--- config.mk ---
export PLATFORM = asap7
export DESIGN_NAME = cci_mpf_csr_mmio_responder_flat
export DESIGN_NICKNAME = d
export VERILOG_FILES = /design/src/rtl/cci_mpf_csr_mmio_responder_if.sv /design/src/rtl/cci_mpf_csr_mmio_responder.sv /design/src/flat_wrapper.sv
export SDC_FILE = /design/constraint.sdc
export NUM_CORES = 1
export LEC_CHECK = 0
export BUFFER_PORTS_ARGS = -buffer_cell BUFx4_ASAP7_75t_R
export CORE_ASPECT_RATIO = 1.75
export CORE_MARGIN = 2.5
export CORE_UTILIZATION = 55
export CORNER = TC
export DETAILED_ROUTE_END_ITERATION = 10
export GPL_ROUTABILITY_DRIVEN = 0
export PLACE_DENSITY = 0.77
export RECOVER_POWER = 25
export SLEW_MARGIN = 20
export SYNTH_ARGS = -nofsm -noshare
export SYNTH_HDL_FRONTEND = slang
export SYNTH_SLANG_ARGS = --single-unit
--- constraint.sdc ---
# times in ps, capacitances in fF
create_clock -name clk -period 490 [get_ports clk]
set_input_delay 24.5 -clock clk [delete_from_list [all_inputs] [get_ports clk]]
set_output_delay 24.5 -clock clk [all_outputs]
set_load 1 [all_outputs]
--- src/rtl/cci_mpf_csr_mmio_responder_if.sv ---
// MMIO CSR bus between the host shim and the CSR responder: one-cycle write
// strobe, read request strobe with transaction id, and a ready/valid read
// response channel.
interface cci_mpf_csr_mmio_responder_if;
    logic        mmio_wr_valid;
    logic [15:0] mmio_wr_addr;
    logic [63:0] mmio_wr_data;
    logic        mmio_rd_valid;
    logic [15:0] mmio_rd_addr;
    logic [8:0]  mmio_rd_tid;
    logic        rsp_valid;
    logic        rsp_ready;
    logic [63:0] rsp_data;
    logic [8:0]  rsp_tid;

    // Host side: issues writes and read requests, consumes responses.
    modport master (
        output mmio_wr_valid, mmio_wr_addr, mmio_wr_data,
        output mmio_rd_valid, mmio_rd_addr, mmio_rd_tid,
        output rsp_ready,
        input  rsp_valid, rsp_data, rsp_tid
    );

    // Responder side.
    modport slave (
        input  mmio_wr_valid, mmio_wr_addr, mmio_wr_data,
        input  mmio_rd_valid, mmio_rd_addr, mmio_rd_tid,
        input  rsp_ready,
        output rsp_valid, rsp_data, rsp_tid
    );
endinterface

--- src/rtl/cci_mpf_csr_mmio_responder.sv ---
// CSR block for the MPF VTP/WRO shims. Holds the VTP mode and page table
// base, counts VTP translation events, exposes WRO statistics, and answers
// host MMIO reads in order through a 4-deep request FIFO feeding a single
// registered response stage.
module cci_mpf_csr_mmio_responder (
    input  logic        clk,
    input  logic        reset_n,
    cci_mpf_csr_mmio_responder_if.slave mmio,

    output logic [1:0]  vtp_in_mode,
    output logic [41:0] vtp_in_page_table_base,
    output logic        vtp_in_page_table_base_valid,

    input  logic        vtp_out_event_4kb_hit_c0,
    input  logic        vtp_out_event_4kb_hit_c1,
    input  logic        vtp_out_event_4kb_miss,
    input  logic        vtp_out_event_2mb_hit_c0,
    input  logic        vtp_out_event_2mb_hit_c1,
    input  logic        vtp_out_event_2mb_miss,

    input  logic [63:0] wro_out_num_writes,
    input  logic [63:0] wro_out_num_reads,
    input  logic [63:0] wro_out_num_write_conflicts,
    input  logic [63:0] wro_out_num_read_conflicts,

    output logic        rd_overflow
);

    localparam logic [15:0] ADDR_MODE   = 16'h0000;
    localparam logic [15:0] ADDR_PT     = 16'h0008;
    localparam logic [15:0] ADDR_CLEAR  = 16'h0060;
    localparam int          NUM_EVT     = 6;
    localparam int          FIFO_DEPTH  = 4;

    // ------------------------------------------------------------------
    // CSR writes
    // ------------------------------------------------------------------
    logic        w_wr_mode;
    logic        w_wr_pt;
    logic        w_cnt_clear;
    logic        r_mode_en;
    logic        r_mode_inval;
    logic [41:0] r_pt_base;
    logic        r_pt_valid;
    logic        w_unused_wr_data;

    assign w_wr_mode   = mmio.mmio_wr_valid && (mmio.mmio_wr_addr == ADDR_MODE);
    assign w_wr_pt     = mmio.mmio_wr_valid && (mmio.mmio_wr_addr == ADDR_PT);
    assign w_cnt_clear = mmio.mmio_wr_valid && (mmio.mmio_wr_addr == ADDR_CLEAR);

    // Bits of the write word that no register stores.
    assign w_unused_wr_data = ^{mmio.mmio_wr_data[63:48], mmio.mmio_wr_data[5:2]};

    // Mode and page-table-base registers; the invalidate bit is a one-cycle pulse.
    always_ff @(posedge clk or negedge reset_n) begin
        if (!reset_n) begin
            r_mode_en    <= 1'b0;
            r_mode_inval <= 1'b0;
            r_pt_base    <= '0;
            r_pt_valid   <= 1'b0;
        end else begin
            r_mode_inval <= w_wr_mode && mmio.mmio_wr_data[1];
            if (w_wr_mode) begin
                r_mode_en <= mmio.mmio_wr_data[0];
            end
            if (w_wr_pt) begin
                r_pt_base  <= mmio.mmio_wr_data[47:6];
                r_pt_valid <= 1'b1;
            end
        end
    end

    assign vtp_in_mode                  = {r_mode_inval, r_mode_en};
    assign vtp_in_page_table_base       = r_pt_base;
    assign vtp_in_page_table_base_valid = r_pt_valid;

    // ------------------------------------------------------------------
    // Event counters, indexed in register-map order starting at 0x10
    // ------------------------------------------------------------------
    logic [NUM_EVT-1:0] w_evt;
    logic [63:0]        w_evt_cnt [NUM_EVT];

    assign w_evt = {vtp_out_event_2mb_miss,
                    vtp_out_event_2mb_hit_c1,
                    vtp_out_event_2mb_hit_c0,
                    vtp_out_event_4kb_miss,
                    vtp_out_event_4kb_hit_c1,
                    vtp_out_event_4kb_hit_c0};

    genvar gi;
    generate
        for (gi = 0; gi < NUM_EVT; gi++) begin : g_evt_cnt
            logic [63:0] r_cnt;

            // Clear wins over a coincident event; otherwise count and wrap naturally.
            always_ff @(posedge clk or negedge reset_n) begin
                if (!reset_n) begin
                    r_cnt <= '0;
                end else if (w_cnt_clear) begin
                    r_cnt <= '0;
                end else if (w_evt[gi]) begin
                    r_cnt <= r_cnt + 64'd1;
                end
            end

            assign w_evt_cnt[gi] = r_cnt;
        end
    endgenerate

    // ------------------------------------------------------------------
    // Read request FIFO
    // ------------------------------------------------------------------
    logic [15:0] r_fifo_addr [FIFO_DEPTH];
    logic [8:0]  r_fifo_tid  [FIFO_DEPTH];
    logic [1:0]  r_wr_ptr;
    logic [1:0]  r_rd_ptr;
    logic [2:0]  r_count;
    logic        w_fifo_empty;
    logic        w_fifo_full;
    logic        w_push;
    logic        w_pop;
    logic [15:0] w_head_addr;
    logic [8:0]  w_head_tid;

    logic        r_rsp_valid;
    logic [63:0] r_rsp_data;
    logic [8:0]  r_rsp_tid;
    logic        r_rd_overflow;

    assign w_fifo_empty = (r_count == 3'd0);
    assign w_fifo_full  = (r_count == 3'd4);
    // The head moves into the response stage whenever that stage is free or draining.
    assign w_pop        = !w_fifo_empty && (!r_rsp_valid || mmio.rsp_ready);
    // A full FIFO still accepts a request in a cycle where its head leaves.
    assign w_push       = mmio.mmio_rd_valid && (!w_fifo_full || w_pop);
    assign w_head_addr  = r_fifo_addr[r_rd_ptr];
    assign w_head_tid   = r_fifo_tid[r_rd_ptr];

    // Request storage; no reset needed since occupancy is tracked separately.
    always_ff @(posedge clk) begin
        if (w_push) begin
            r_fifo_addr[r_wr_ptr] <= mmio.mmio_rd_addr;
            r_fifo_tid[r_wr_ptr]  <= mmio.mmio_rd_tid;
        end
    end

    // FIFO pointers, occupancy and the sticky drop flag.
    always_ff @(posedge clk or negedge reset_n) begin
        if (!reset_n) begin
            r_wr_ptr      <= '0;
            r_rd_ptr      <= '0;
            r_count       <= '0;
            r_rd_overflow <= 1'b0;
        end else begin
            if (w_push) begin
                r_wr_ptr <= r_wr_ptr + 2'd1;
            end
            if (w_pop) begin
                r_rd_ptr <= r_rd_ptr + 2'd1;
            end
            case ({w_push, w_pop})
                2'b10:   r_count <= r_count + 3'd1;
                2'b01:   r_count <= r_count - 3'd1;
                default: r_count <= r_count;
            endcase
            if (mmio.mmio_rd_valid && !w_push) begin
                r_rd_overflow <= 1'b1;
            end
        end
    end

    assign rd_overflow = r_rd_overflow;

    // ------------------------------------------------------------------
    // Read decode of the FIFO head and registered response stage
    // ------------------------------------------------------------------
    logic [63:0] w_rd_data;

    // Register values are sampled as they stand in the cycle the head is popped.
    always_comb begin
        w_rd_data = '0;
        case (w_head_addr)
            16'h0000: w_rd_data = {63'd0, r_mode_en};
            16'h0010: w_rd_data = w_evt_cnt[0];
            16'h0018: w_rd_data = w_evt_cnt[1];
            16'h0020: w_rd_data = w_evt_cnt[2];
            16'h0028: w_rd_data = w_evt_cnt[3];
            16'h0030: w_rd_data = w_evt_cnt[4];
            16'h0038: w_rd_data = w_evt_cnt[5];
            16'h0040: w_rd_data = wro_out_num_writes;
            16'h0048: w_rd_data = wro_out_num_reads;
            16'h0050: w_rd_data = wro_out_num_write_conflicts;
            16'h0058: w_rd_data = wro_out_num_read_conflicts;
            default:  w_rd_data = '0;
        endcase
    end

    // Response stage: load on pop, hold while stalled, empty once taken with nothing behind.
    always_ff @(posedge clk or negedge reset_n) begin
        if (!reset_n) begin
            r_rsp_valid <= 1'b0;
            r_rsp_data  <= '0;
            r_rsp_tid   <= '0;
        end else if (w_pop) begin
            r_rsp_valid <= 1'b1;
            r_rsp_data  <= w_rd_data;
            r_rsp_tid   <= w_head_tid;
        end else if (r_rsp_valid && mmio.rsp_ready) begin
            r_rsp_valid <= 1'b0;
        end
    end

    assign mmio.rsp_valid = r_rsp_valid;
    assign mmio.rsp_data  = r_rsp_data;
    assign mmio.rsp_tid   = r_rsp_tid;

endmodule

--- src/flat_wrapper.sv ---
// flat-port wrapper written by rule: the top's interface ports become plain ports
module cci_mpf_csr_mmio_responder_flat 
  (clk, reset_n, vtp_in_mode, vtp_in_page_table_base, vtp_in_page_table_base_valid, vtp_out_event_4kb_hit_c0, vtp_out_event_4kb_hit_c1, vtp_out_event_4kb_miss, vtp_out_event_2mb_hit_c0, vtp_out_event_2mb_hit_c1, vtp_out_event_2mb_miss, wro_out_num_writes, wro_out_num_reads, wro_out_num_write_conflicts, wro_out_num_read_conflicts, rd_overflow, mmio_mmio_wr_valid, mmio_mmio_wr_addr, mmio_mmio_wr_data, mmio_mmio_rd_valid, mmio_mmio_rd_addr, mmio_mmio_rd_tid, mmio_rsp_ready, mmio_rsp_valid, mmio_rsp_data, mmio_rsp_tid);
  cci_mpf_csr_mmio_responder_if mmio_i ();
  input  logic clk;
  input  logic reset_n;
  output logic [1:0] vtp_in_mode;
  output logic [41:0] vtp_in_page_table_base;
  output logic vtp_in_page_table_base_valid;
  input  logic vtp_out_event_4kb_hit_c0;
  input  logic vtp_out_event_4kb_hit_c1;
  input  logic vtp_out_event_4kb_miss;
  input  logic vtp_out_event_2mb_hit_c0;
  input  logic vtp_out_event_2mb_hit_c1;
  input  logic vtp_out_event_2mb_miss;
  input  logic [63:0] wro_out_num_writes;
  input  logic [63:0] wro_out_num_reads;
  input  logic [63:0] wro_out_num_write_conflicts;
  input  logic [63:0] wro_out_num_read_conflicts;
  output logic rd_overflow;
  input wire logic [$bits(mmio_i.mmio_wr_valid)-1:0] mmio_mmio_wr_valid;
  input wire logic [$bits(mmio_i.mmio_wr_addr)-1:0] mmio_mmio_wr_addr;
  input wire logic [$bits(mmio_i.mmio_wr_data)-1:0] mmio_mmio_wr_data;
  input wire logic [$bits(mmio_i.mmio_rd_valid)-1:0] mmio_mmio_rd_valid;
  input wire logic [$bits(mmio_i.mmio_rd_addr)-1:0] mmio_mmio_rd_addr;
  input wire logic [$bits(mmio_i.mmio_rd_tid)-1:0] mmio_mmio_rd_tid;
  input wire logic [$bits(mmio_i.rsp_ready)-1:0] mmio_rsp_ready;
  output wire logic [$bits(mmio_i.rsp_valid)-1:0] mmio_rsp_valid;
  output wire logic [$bits(mmio_i.rsp_data)-1:0] mmio_rsp_data;
  output wire logic [$bits(mmio_i.rsp_tid)-1:0] mmio_rsp_tid;
  assign mmio_i.mmio_wr_valid = mmio_mmio_wr_valid;
  assign mmio_i.mmio_wr_addr = mmio_mmio_wr_addr;
  assign mmio_i.mmio_wr_data = mmio_mmio_wr_data;
  assign mmio_i.mmio_rd_valid = mmio_mmio_rd_valid;
  assign mmio_i.mmio_rd_addr = mmio_mmio_rd_addr;
  assign mmio_i.mmio_rd_tid = mmio_mmio_rd_tid;
  assign mmio_i.rsp_ready = mmio_rsp_ready;
  assign mmio_rsp_valid = mmio_i.rsp_valid;
  assign mmio_rsp_data = mmio_i.rsp_data;
  assign mmio_rsp_tid = mmio_i.rsp_tid;
  cci_mpf_csr_mmio_responder u_core (.clk(clk), .reset_n(reset_n), .mmio(mmio_i), .vtp_in_mode(vtp_in_mode), .vtp_in_page_table_base(vtp_in_page_table_base), .vtp_in_page_table_base_valid(vtp_in_page_table_base_valid), .vtp_out_event_4kb_hit_c0(vtp_out_event_4kb_hit_c0), .vtp_out_event_4kb_hit_c1(vtp_out_event_4kb_hit_c1), .vtp_out_event_4kb_miss(vtp_out_event_4kb_miss), .vtp_out_event_2mb_hit_c0(vtp_out_event_2mb_hit_c0), .vtp_out_event_2mb_hit_c1(vtp_out_event_2mb_hit_c1), .vtp_out_event_2mb_miss(vtp_out_event_2mb_miss), .wro_out_num_writes(wro_out_num_writes), .wro_out_num_reads(wro_out_num_reads), .wro_out_num_write_conflicts(wro_out_num_write_conflicts), .wro_out_num_read_conflicts(wro_out_num_read_conflicts), .rd_overflow(rd_overflow));
endmodule
# After elaboration in Yosys (flattened, before gate mapping)
# Memories as Yosys holds them, arrays and structs flattened. A register that Yosys moved wholly into a read port is not among the register bits.
# Index checks and enable logic that the tools add are counted.
# totals
regBits	502
ramBits	100
inputBits	372
out_inout_bits	120
memories	2
# op_classes
add_sub_neg	10
eq_ne	15
n_mux	18
n_reduce_logical	26
# memory_table
name	depth	width	rd	rd_clocked_by_memory_dff	write_ports	line_no	source
u_core.r_fifo_addr	4	16	1	0	1	cci_mpf_csr_mmio_responder.sv:113	logic [15:0] r_fifo_addr [FIFO_DEPTH];
u_core.r_fifo_tid	4	9	1	1	1	cci_mpf_csr_mmio_responder.sv:114	logic [8:0] r_fifo_tid [FIFO_DEPTH];
# ops
cell	count
two-way mux 64 bit	12
one-hot mux 64 bit (11 select lines)	1
adder 64 x 1 -> 64 bit, second input constant	6
== test 16 x 7 -> 1 bit, second input constant	5
== test 16 x 6 -> 1 bit, second input constant	4
== test 16 x 5 -> 1 bit, second input constant	2
logical NOT 16 bit	2
== test 16 x 4 -> 1 bit, second input constant	1
nonzero test 2 bit	8
logical AND 1 bit	8
one-hot mux 3 bit (2 select lines)	1
logical NOT 1 bit	5
adder 2 x 1 -> 2 bit, second input constant	2
two-way mux 1 bit	4
adder 3 x 1 -> 3 bit, second input constant	1
== test 3 bit, second input constant	1
logical NOT 3 bit	1
subtractor 3 x 1 -> 3 bit, second input constant	1
== test 2 x 1 -> 1 bit, second input constant	1
== test 2 bit, second input constant	1
logical OR 1 bit	2

# Longest topological paths before layout
# Gate-level depths: netlist of run 1.
# logic_depth
ltp_word	7
mapped_depth	12
depth_no_buf	7

# Worst setup path after synthesis of run 1
# OpenSTA, ideal clock, no wires.
# synth_path
path_kind	reg2reg
startpoint	register u_core.g_evt_cnt[3].r_cnt[2]
endpoint	register u_core.g_evt_cnt[3].r_cnt[51]
setup_time_ps	18.7
arrival_ps	427.3
slack_ps	43.9
path_stages_with_launch	10
period_less_slack_ps	446.1
path_cell_list	DFFASRHQNx1 > OR5x1 > OR4x1 > BUFx2 > OR4x1 > BUFx2 > OR5x1 > OR5x1 > XOR2x2 > AND2x2
# synth_via
elab_chain_len	3
# synth_rtl
element	line_no	source
from (decl)	cci_mpf_csr_mmio_responder.sv:93	logic [63:0] r_cnt;
from (signal assigned)	cci_mpf_csr_mmio_responder.sv:102	r_cnt <= r_cnt + 64'd1;
adder 64 x 1 -> 64 bit	cci_mpf_csr_mmio_responder.sv:102	
two-way mux 64 bit	cci_mpf_csr_mmio_responder.sv:101	end else if (w_evt[gi]) begin
two-way mux 64 bit	cci_mpf_csr_mmio_responder.sv:99	end else if (w_cnt_clear) begin
# No other way between the ends. The select of a mux whose other input is x is not followed.
# A chain may end at the register's enable or synchronous reset.

# Worst setup path in the final report of run 1
# layout_path
startpoint	register u_core.r_rd_ptr[0]
endpoint	register u_core.r_rsp_data[37], in the netlist u_core.mmio.rsp_data[37]
# layout_via
elab_chain_len	3
word_cells_on_any_way	13
# layout_rtl
element	line_no	source
from (decl)	cci_mpf_csr_mmio_responder.sv:116	logic [1:0] r_rd_ptr;
from (signal assigned)	cci_mpf_csr_mmio_responder.sv:159	r_rd_ptr <= r_rd_ptr + 2'd1;
memory (4 x 16 bit) *	--	
== test 16 x 7 -> 1 bit (tied with other cells)	cci_mpf_csr_mmio_responder.sv:182	case (w_head_addr)
one-hot mux 64 bit (11 select lines) *	cci_mpf_csr_mmio_responder.sv:182	
to (signal assigned)	cci_mpf_csr_mmio_responder.sv:206	r_rsp_data <= w_rd_data;
to (decl)	cci_mpf_csr_mmio_responder.sv:126	logic [63:0] r_rsp_data;
# Every way passes the cells marked *; elsewhere a longest branch is shown, timed or not.

==> flow_metrics.tcl, run 1 <==
set metrics [dict create \
    synthCells 3677 \
    place_hpwl_mm 14.8 \
    vias 47600 \
    port_buffers 471 \
    cts_root_buffer "BUFx8" \
    core_region_area_um2 964 \
    area_delta_synth_final_pct 26.3 \
    run_status "finished with violations" \
    fin_crit_sh 0.996 \
    setup_viol 0 \
    intPower_mw 3.61 \
    critPathMaxFanout 28 \
    clkTransAtPathRegs_ps 19 \
    pwr_density_cell_nw_per_um2 8530 \
    die_h_um 46.3 \
    grt_pass1_wl_mm 27.2 \
    wl_per_cell_um 3.50 \
    synthFlopType "DFFASRHQNx1" \
    min_period_ps 488 \
    routed_wl_mm 19.7 \
    power.total_mw 5.77 \
    p_seq_frac 0.379 \
    grt_usage 0.169 \
    dieWidth_um 28.6 \
    m4WireLength_mm 3.75 \
    final_hold_viol_count 0 \
    clockBufferDepth 3 \
    slew_headroom -0.619 \
    rows 152 \
    dr.pass1.iters 5 \
    insertedDiodeCount 0 \
    seqCellArea_um2 223 \
    worst_pin_slew_ps 518 \
    vias_per_cell 8.46 \
    syn_area_um2 535 \
    synthArstFlopShare 0.836 \
    cts.sinks 611 \
    r2r_start "u_core.r_rd_ptr[0]$_DFFE_PN0P_" \
    die-area_um2 1320 \
    cts_made_buffers 30 \
    htree_levels 1 \
    ys_ff_latch 611 \
    cp-end-kind "register" \
    reg2reg_depth 10 \
    sw_frac_of_total 0.374 \
    synth.distinct_cells 41 \
    clock_latency_ps 111 \
    worstSetupPathType "register to register" \
    grt_pass1_vias 40900 \
    drt_iter0_markers 1566 \
    drt-m2-wl_mm 5.05 \
    fmax_ghz 2.05 \
    drive_gt1_frac 0.448 \
    dpl.cell_count 4872 \
    route.m3.wl_mm 9.47 \
    ir_worst_vdd_v 0.00442 \
    cap_violations 1 \
    p_leak_nw 509 \
    crit_path_start_kind "register" \
    hold_class "primary input to register" \
    syn_area_per_cell_um2 0.146 \
    crit_end "u_core.mmio.rsp_data[37]$_DFFE_PN0P_" \
    start_util 0.555 \
    reg2reg_to "u_core.mmio.rsp_data[37]$_DFFE_PN0P_" \
    whs_ps 3.01 \
    io_pins 492 \
    layout_common_cells "706 x BUFx2, 511 x DFFASRHQNx1, 511 x TIEHIx1, 471 x BUFx4, 433 x INVx1" \
    ys_warn_count 1 \
    tritoncts "built" \
    final_common_cell "BUFx2" \
    critical_path_required_ps 576 \
    multi_input_area_um2 276 \
    maxSlewViolCount 202 \
    p_clk_frac 0.177 \
    violations "capacitance limit, slew limit" \
    ant_nets 0 \
    startpoint "u_core.r_rd_ptr[0]$_DFFE_PN0P_" \
    r2r_slack_ps 2 \
    drc 0 \
    p_switching_mw 2.16 \
    grt_overflow 0 \
    cp.arrival_ps 574 \
    nFillCells 4435 \
    fin_skew_ps 15.3 \
    fin_nets 5673 \
    yosysSeqAreaShare 0.416 \
    final_cell_count_no_fill 5625 \
    grt_max_degree 128 \
    pwr-share-comb 0.444 \
]
==> registers in the layout, summed over array words and instances, names as in the netlist <==
register and flops:
u_core.r_rd_ptr 2, u_core.g_evt_cnt.r_cnt 384, u_core.mmio.rsp_valid 1, u_core.vtp_in_page_table_base 42, u_core.r_mode_en 1, u_core.r_mode_inval 1, u_core.vtp_in_page_table_base_valid 1, u_core.r_count 3
u_core.rd_overflow 1, u_core.mmio.rsp_data 64, u_core.r_wr_ptr 2, u_core.mmio.rsp_tid 9, u_core.r_fifo_addr 64, u_core.r_fifo_tid 36
==> timing repair <==
item | CTS | global route
setup buffers | 0 | 1
endpoints found under the hold margin | 640 | 14
resized for setup | 0 | 14
setup endpoints to repair | 0 | 49
hold buffers | 694 | 3
==> synth_stat cells (all sizes together) (22+ instances only) <==
cell type | n | area, µm²
AND4 | 42 | 4.29
OR3 | 275 | 24.1
DFFASRHQN | 511 | 194
OR4 | 226 | 23.1
OR5 | 131 | 15.3
XOR2 | 137 | 22.0
INV | 435 | 19.0
AND2 | 303 | 26.6
AND3 | 116 | 10.1
OA222 | 22 | 3.85
AO222 | 30 | 5.25
BUF | 236 | 17.3
OA31 | 63 | 13.8
NOR2 | 135 | 11.8
OA21 | 54 | 5.51
AO31 | 31 | 7.23
AO21 | 108 | 9.45
AO221 | 63 | 9.19
AO33 | 29 | 4.23
OA33 | 95 | 13.9
OAI21 | 72 | 8.40
NAND2 | 135 | 11.8
XNOR2 | 150 | 24.1
OR2 | 69 | 6.04
DFFHQN | 100 | 29.2
AOI22 | 35 | 5.10
==> worst min-delay path by stage <==
stage / depth (start not counted) / to / start
detailed placement: 1 / u_core.vtp_in_page_table_base[24]$_DFFE_PN0P_ / reset_n
finish: 4 / u_core.mmio.rsp_data[35]$_DFFE_PN0P_ / wro_out_num_reads[35]
CTS: 6 / u_core.mmio.rsp_data[59]$_DFFE_PN0P_ / wro_out_num_write_conflicts[59]
global route: 4 / u_core.mmio.rsp_data[10]$_DFFE_PN0P_ / wro_out_num_read_conflicts[10]
global placement: 1 / u_core.vtp_in_page_table_base[24]$_DFFE_PN0P_ / reset_n
floorplan: 0 / u_core.g_evt_cnt[0].r_cnt[0]$_DFFE_PN0P_ / reset_n
==> power groups by stage <==
stage / Combinational [mW] / Clock, mW / Sequential [mW]
2_1_floorplan: 1.75 / 0 / 2.14
3_3_place_gp: 2.30 / 0 / 2.21
3_5_place_dp: 2.32 / 0 / 2.21
4_1_cts: 2.48 / 1.01 / 2.18
5_1_grt: 2.62 / 1.05 / 2.20
6_report: 2.56 / 1.02 / 2.19
==> metrics by stage <==
| stage | worst slack [ps] | setup TNS (ps) | instance area, µm² | utilization |
|---|---|---|---|---|
| final | 1.80 | 0 | 676 | 0.701 |
| after global placement | 22.2 | 0 | 612 | 0.635 |
| after detailed placement | 18.0 | 0 | 612 | 0.635 |
| after floorplan | 43.9 | 0 | 558 | - |
| after global routing | -0.204 | -0.204 | 676 | 0.701 |
| after CTS | 3.96 | 0 | 675 | 0.700 |
==> critical path, stage by stage, from the launching register on <==
cell and delay [ps]:
DFFASRHQNx1 68, BUFx6f 37, AND3x1 31, AND4x1 41, OR3x1 26, AND5x1 64
BUFx4f 43, AO33x2 44, AO221x1 36, OA31x2 34, BUFx2 18
==> cell families (layout without fill, tap and decap cells) <==
| logic type | count (synthesis) | after routing | share of synthesized area |
|---|---|---|---|
| AO/OA/AOI/OAI | 656 | 656 | 0.176 |
| XOR/XNOR | 287 | 287 | 0.0860 |
| buffers and inverters | 671 | 1805 | 0.0679 |
| flip-flops | 611 | 611 | 0.416 |
| other | 1 | 511 | 0.0000817 |
| AND/OR/NAND/NOR | 1451 | 1451 | 0.253 |
==> layout make-up <==
cell class	instances	share of cell area
Sequential cell	611	0.330
Clock inverter	8	0.00101
Tie cell	511	0.0331
Timing Repair Buffer	1318	0.169
Inverter	435	0.0282
Tap cell	304	0.0131
Clock buffer	44	0.0169
Multi-Input combinational cell	2394	0.409
==> per-layer routing <==
metal | global-route usage | part of all wire
M2 | 0.329 | 0.26
M3 | 0.346 | 0.48
M4 | 0.0802 | 0.19
M5 | 0.0721 | 0.069
M6 | 0.0000460 | 0.00091
M7 | 0.00233 | 0.0016
Power figures use the tool's default switching activity.
==> run 2: changes to the inputs <==
CORE_UTILIZATION = 60   (was 55)
PLACE_DENSITY = 0.83   (was 0.77)
==> run 2 against run 1 <==
The flow finishes with violations (hold timing, slew limit, setup timing); design area down 0.13%; non-clock buffer count shrank 19; critical path depth did not move; first-iteration DRC count grew 14%; via count grew 0.94%; sequential share of layout area hardly changed; die area fell by 7.2%; critical path type unchanged.
==> flow_metrics.tcl, run 2 (same netlist as run 1, synthesis figures left out) <==
set metrics [dict create \
    grt_overflow 0 \
    vias_per_cell 8.59 \
    final_hold_viol_count 1 \
    die-area_um2 1230 \
    tritoncts "built" \
    core_region_area_um2 882 \
    critical_path_required_ps 578 \
    layout_common_cells "700 x BUFx2, 511 x DFFASRHQNx1, 511 x TIEHIx1, 471 x BUFx4, 434 x INVx1" \
    p_leak_nw 509 \
    dr.pass1.iters 6 \
    worst_pin_slew_ps 391 \
    wl_per_cell_um 3.51 \
    clockBufferDepth 3 \
    min_period_ps 503 \
    drt_iter0_markers 1779 \
    rows 145 \
    io_pins 492 \
    fin_skew_ps 15.4 \
    ir_worst_vdd_v 0.00450 \
    clkTransAtPathRegs_ps 23 \
    cts_made_buffers 30 \
    routed_wl_mm 19.6 \
    crit_chain "BUFx6f > AND4x1 > AO31x2 > OR3x1 > AND5x1 > BUFx3 > NAND2x1 > OA222x2 > AOI22x1 > BUFx2" \
    grt_pass1_wl_mm 27.3 \
    area_delta_synth_final_pct 26.2 \
    r2r_start "u_core.r_rd_ptr[1]$_DFFE_PN0P_" \
    cts.sinks 611 \
    setup_viol 32 \
    fin_nets 5654 \
    grt_usage 0.183 \
    startpoint "u_core.r_rd_ptr[1]$_DFFE_PN0P_" \
    final_cell_count_no_fill 5596 \
    grt_max_degree 102 \
    slew_headroom -0.223 \
    fin_crit_sh 1.03 \
    r2r_slack_ps -13 \
    setup_tns_ps -164 \
    fmax_ghz 1.99 \
    start_util 0.607 \
    nFillCells 3686 \
    dpl.cell_count 4845 \
    drive_gt1_frac 0.445 \
    maxSlewViolCount 155 \
    crit_end "u_core.mmio.rsp_data[42]$_DFFE_PN0P_" \
    fin_ws_ps -12.7 \
    clock_latency_ps 112 \
    reg2reg_depth 10 \
    place_hpwl_mm 14.3 \
    largest_reg_flops 384 \
    crit_path_start_kind "register" \
    reg2reg_to "u_core.mmio.rsp_data[42]$_DFFE_PN0P_" \
    die_h_um 44.5 \
    final_common_cell "BUFx2" \
    worstSetupPathType "register to register" \
    top_register "u_core.g_evt_cnt.r_cnt" \
    pwr_density_cell_nw_per_um2 8700 \
    cp-end-kind "register" \
    htree_levels 1 \
    power.total_mw 5.88 \
    ant_nets 0 \
    grt_pass1_vias 41600 \
    cp.arrival_ps 591 \
    run_status "finished with violations" \
    rsz0062_at_grt "true" \
    dieWidth_um 27.6 \
    drc 0 \
    cts_root_buffer "BUFx8" \
    critPathMaxFanout 20 \
    port_buffers 471 \
    hold_class "primary input to register" \
    vias 48100 \
    cp_slowest_cell "DFFASRHQNx1" \
    cap_violations 0 \
    slowest_delay_ps 82 \
    insertedDiodeCount 0 \
    whs_ps -2.21 \
    violations "hold timing, slew limit, setup timing" \
]
-- run 2: changes by cell type in the layout (fill, tap and decap cells not counted), sizes merged --
| cell | previous run | this run |
|---|---|---|
| BUF | 1362 | 1342 |
| INV | 443 | 447 |
| CKINVDC | 0 | 1 |
-- run 2: power by group --
part / internal [mW] / total [mW] / switching, mW / leakage [nW]
logic: 1.29 / 2.57 / 1.29 / 372
clock network: 0.565 / 1.11 / 0.542 / 21.2
registers: 1.83 / 2.19 / 0.367 / 116
-- run 2: how the worst min path moves through the flow --
stage / startpoint / endpoint / slack, ps / cells after the start
finish: wro_out_num_writes[54] / u_core.mmio.rsp_data[54]$_DFFE_PN0P_ / -2 / 4
global route: wro_out_num_write_conflicts[9] / u_core.mmio.rsp_data[9]$_DFFE_PN0P_ / 0.04 / 4
CTS: wro_out_num_writes[2] / u_core.mmio.rsp_data[2]$_DFFE_PN0P_ / 0.03 / 5
detailed placement: reset_n / u_core.vtp_in_page_table_base[9]$_DFFE_PN0P_ / 33 / 1
global placement: reset_n / u_core.vtp_in_page_table_base[9]$_DFFE_PN0P_ / 35 / 1
floorplan: reset_n / u_core.g_evt_cnt[0].r_cnt[0]$_DFFE_PN0P_ / 3 / 0
-- run 2: through the flow --
| step | utilization | hold WS [ps] | worst slack, ps | instance area (µm²) |
|---|---|---|---|---|
| after floorplan | - | 3.34 | 43.9 | 558 |
| after global placement | 0.692 | 35.0 | 28.1 | 610 |
| after detailed placement | 0.692 | 33.2 | 26.0 | 610 |
| after CTS | 0.765 | 0.0299 | 3.83 | 674 |
| after global routing | 0.766 | 0.0388 | -11.0 | 675 |
| final | 0.766 | -2.21 | -12.7 | 675 |
-- run 2: layer usage --
| metal | vias to the layer above | GRT usage | wire length (µm) |
|---|---|---|---|
| M2 | 25200 | 0.349 | 4740 |
| M5 | 60 | 0.0936 | 1650 |
| M6 | 24 | 0.00120 | 49 |
| M1 | 15900 | - | - |
| M7 | - | 0.0104 | 129 |
| M4 | 782 | 0.0858 | 3880 |
| M3 | 6056 | 0.364 | 9200 |
-- run 2: worst max-delay path: cells and delay by family, from the launching register on --
kind            cells  cell delay [ps]
simple gates        4              176
compound gates      3              112
buf+inv             3               92
flops               1               82
-- run 2: cell type report --
class / count / area (µm²) / share of cell area
clock buffers: 43 / 12.6 / 0.0187
well taps: 290 / 8.46 / 0.0125
repair buffers: 1299 / 113 / 0.167
multi-input cells: 2394 / 276 / 0.409
clock inverters: 13 / 1.33 / 0.00196
inverters: 435 / 19.1 / 0.0282
flip-flops and latches: 611 / 223 / 0.330
tie cells: 511 / 22.4 / 0.0331
-- run 2: timing repair --
item	CTS	global route
hold endpoints to repair	360	9
setup endpoints to repair	0	44
hold buffers	685	6
setup buffers	0	2
==> run 3: changes to the inputs <==
--- a/config.mk
+++ b/config.mk
@@ -6,14 +6,13 @@
 export NUM_CORES = 1
 export LEC_CHECK = 0
-export BUFFER_PORTS_ARGS = -buffer_cell BUFx4_ASAP7_75t_R
 export CORE_ASPECT_RATIO = 1.75
 export CORE_MARGIN = 2.5
-export CORE_UTILIZATION = 60
+export CORE_UTILIZATION = 64
 export CORNER = TC
 export DETAILED_ROUTE_END_ITERATION = 10
+export DONT_BUFFER_PORTS = 1
 export GPL_ROUTABILITY_DRIVEN = 0
-export PLACE_DENSITY = 0.83
+export PLACE_DENSITY = 0.82
 export RECOVER_POWER = 25
-export SLEW_MARGIN = 20
 export SYNTH_ARGS = -nofsm -noshare
 export SYNTH_HDL_FRONTEND = slang
==> constraint.sdc (replaced) <==
# times in ps, capacitances in fF
create_clock -name clk -period 490 [get_ports clk]
set_input_delay 24.5 -clock clk [delete_from_list [all_inputs] [get_ports clk]]
set_output_delay 24.5 -clock clk [all_outputs]
set_load 2 [all_outputs]
==> run 3 against run 2 <==
The flow finishes with violations (capacitance limit, slew limit, setup timing); maximum frequency down 1.7%; total power down 1.1%; die area down 5.3%; sequential power up 2%; cell count down 2.4%; first-iteration DRC count up 21%; worst hold slack better by 4.3 ps; combinational power about the same; critical path type unchanged; sequential cell count unchanged.
==> flow_metrics.tcl, run 3 (same netlist as run 1, synthesis figures left out) <==
set metrics [dict create \
    area_delta_synth_final_pct 22.0 \
    drc 0 \
    vias 50000 \
    routed_wl_mm 20.4 \
    fin_nets 5533 \
    m4WireLength_mm 4.46 \
    pwr_density_cell_nw_per_um2 8900 \
    critical_path_required_ps 577 \
    route.m3.wl_mm 9.65 \
    grt_overflow 0 \
    cap_violations 1 \
    clock_latency_ps 112 \
    final_common_cell "BUFx2" \
    layout_common_cells "1036 x BUFx2, 511 x DFFASRHQNx1, 511 x TIEHIx1, 434 x INVx1, 298 x AND2x2" \
    htree_levels 1 \
    fin_ws_ps -21.4 \
    insertedDiodeCount 0 \
    cp_slowest_cell "DFFASRHQNx1" \
    largest_reg_flops 384 \
    slew_headroom -0.605 \
    die-area_um2 1160 \
    cp.arrival_ps 598 \
    io_pins 492 \
    grt_pass1_wl_mm 26.6 \
    violations "capacitance limit, slew limit, setup timing" \
    rsz0062_at_grt "true" \
    final_hold_viol_count 0 \
    cp-end-kind "register" \
    hold_class "primary input to register" \
    grt_pass1_vias 40700 \
    pre_cts_ws_ps 26.0 \
    vias_per_cell 9.15 \
    power.total_mw 5.81 \
    drive_gt1_frac 0.433 \
    worst_pin_slew_ps 513 \
    rows 140 \
    crit_chain "BUFx10 > BUFx4f > NAND2x1 > OA211x2 > AO21x1 > OR5x2 > BUFx10 > OA33x2 > AND5x2 > AOI22x1 > BUFx3" \
    final_util 0.792 \
    die_h_um 43.3 \
    run_status "finished with violations" \
    tritoncts "built" \
    critPathMaxFanout 41 \
    cts.sinks 611 \
    core_region_area_um2 825 \
    fin_crit_sh 1.04 \
    setup_viol 27 \
    final_cell_count_no_fill 5463 \
    start_util 0.649 \
    maxSlewViolCount 179 \
    grt_usage 0.186 \
    clockBufferDepth 3 \
    port_buffers 0 \
    fmax_ghz 1.96 \
    dpl.cell_count 4352 \
    min_period_ps 511 \
    dieWidth_um 26.9 \
    drt_iter0_markers 2145 \
    crit_path_start_kind "register" \
    cts_made_buffers 29 \
    dr.pass1.iters 8 \
    fin_skew_ps 16.2 \
    critPathMostFrequentCell "BUFx10" \
    ant_nets 0 \
    ir_worst_vdd_v 0.00585 \
    clkTransAtPathRegs_ps 24 \
    drt-m2-wl_mm 4.46 \
    worstSetupPathType "register to register" \
    wl_per_cell_um 3.73 \
    p_leak_nw 479 \
    top_register "u_core.g_evt_cnt.r_cnt" \
    setup_tns_ps -178 \
    place_hpwl_mm 13.3 \
    grt_max_degree 202 \
    slowest_delay_ps 74 \
    cts_root_buffer "BUFx8" \
]
run 3: cell types whose count changed in the layout (fill, tap and decap cells not counted), moves of 3 or more:
cell | previous run | this run
BUFx4 | 471 | 2
AND5x1 | 13 | 10
BUFx3 | 99 | 102
BUFx24 | 6 | 3
BUFx4f | 0 | 8
BUFx2 | 700 | 1036
AND2x4 | 2 | 5
BUFx10 | 4 | 8
BUFx6f | 27 | 21
AND2x2 | 301 | 298
AND5x2 | 0 | 3
INVx5 | 1 | 5
run 3: final timing paths:
| check | cells after the start | from | slack [ps] | to |
|---|---|---|---|---|
| max | 11 | u_core.r_rd_ptr[1]$_DFFE_PN0P_ | -21 | u_core.mmio.rsp_data[56]$_DFFE_PN0P_ |
| min | 4 | wro_out_num_write_conflicts[57] | 2 | u_core.mmio.rsp_data[57]$_DFFE_PN0P_ |
| max reg2reg | 11 | u_core.r_rd_ptr[1]$_DFFE_PN0P_ | -21 | u_core.mmio.rsp_data[56]$_DFFE_PN0P_ |
| min reg2reg | 1 | u_core.mmio.rsp_data[5]$_DFFE_PN0P_ | 60 | u_core.mmio.rsp_data[5]$_DFFE_PN0P_ |
| max in group asynchronous | 9 | reset_n | 45 | u_core.g_evt_cnt[4].r_cnt[44]$_DFFE_PN0P_ |
| min in group asynchronous | 6 | reset_n | 19 | u_core.g_evt_cnt[3].r_cnt[43]$_DFFE_PN0P_ |
run 3: layout make-up:
| cell class | instances | area [µm²] |
|---|---|---|
| clock buffer | 35 | 9.78 |
| clock inverter | 18 | 2.11 |
| fill | 3152 | 172 |
| inverter | 435 | 19.1 |
| multi-input combinational | 2394 | 277 |
| sequential | 611 | 223 |
| tap | 280 | 8.16 |
| tie | 511 | 22.4 |
| timing repair buffer | 1179 | 91.6 |
run 3: worst max-delay path, delay by kind of cell, from the launching register on:
family / cells / cell delay (ps)
buf+inv: 4 / 123
simple gates: 3 / 114
compound gates: 4 / 150
flops: 1 / 74
run 3: metrics by stage:
| step | instance area, µm² | hold WS [ps] |
|---|---|---|
| finish | 653 | 2.08 |
| global route | 653 | -0.515 |
| CTS | 638 | -39.1 |
| detailed placement | 561 | 7.91 |
| global placement | 561 | 7.09 |
| floorplan | 558 | 3.34 |
run 3: routing by layer:
metal  share of wire  vias to the layer above  global-route usage
M1                 -                    15700                   -
M2              0.22                    25300               0.350
M3              0.47                     7540               0.382
M4              0.22                     1303               0.102
M5             0.082                       70              0.0791
M6            0.0019                       33                   0
M7            0.0053                        -             0.00310
run 3: timing repair:
action	4_1_cts	5_1_grt
setup buffers	0	18
hold buffers	882	151
setup endpoints to repair	0	51
hold endpoints to repair	554	56
run 3: report_power, final:
part	switching, mW	total (mW)	internal, mW
combinational	1.37	2.59	1.22
sequential	0.405	2.23	1.82
clock	0.549	0.990	0.441
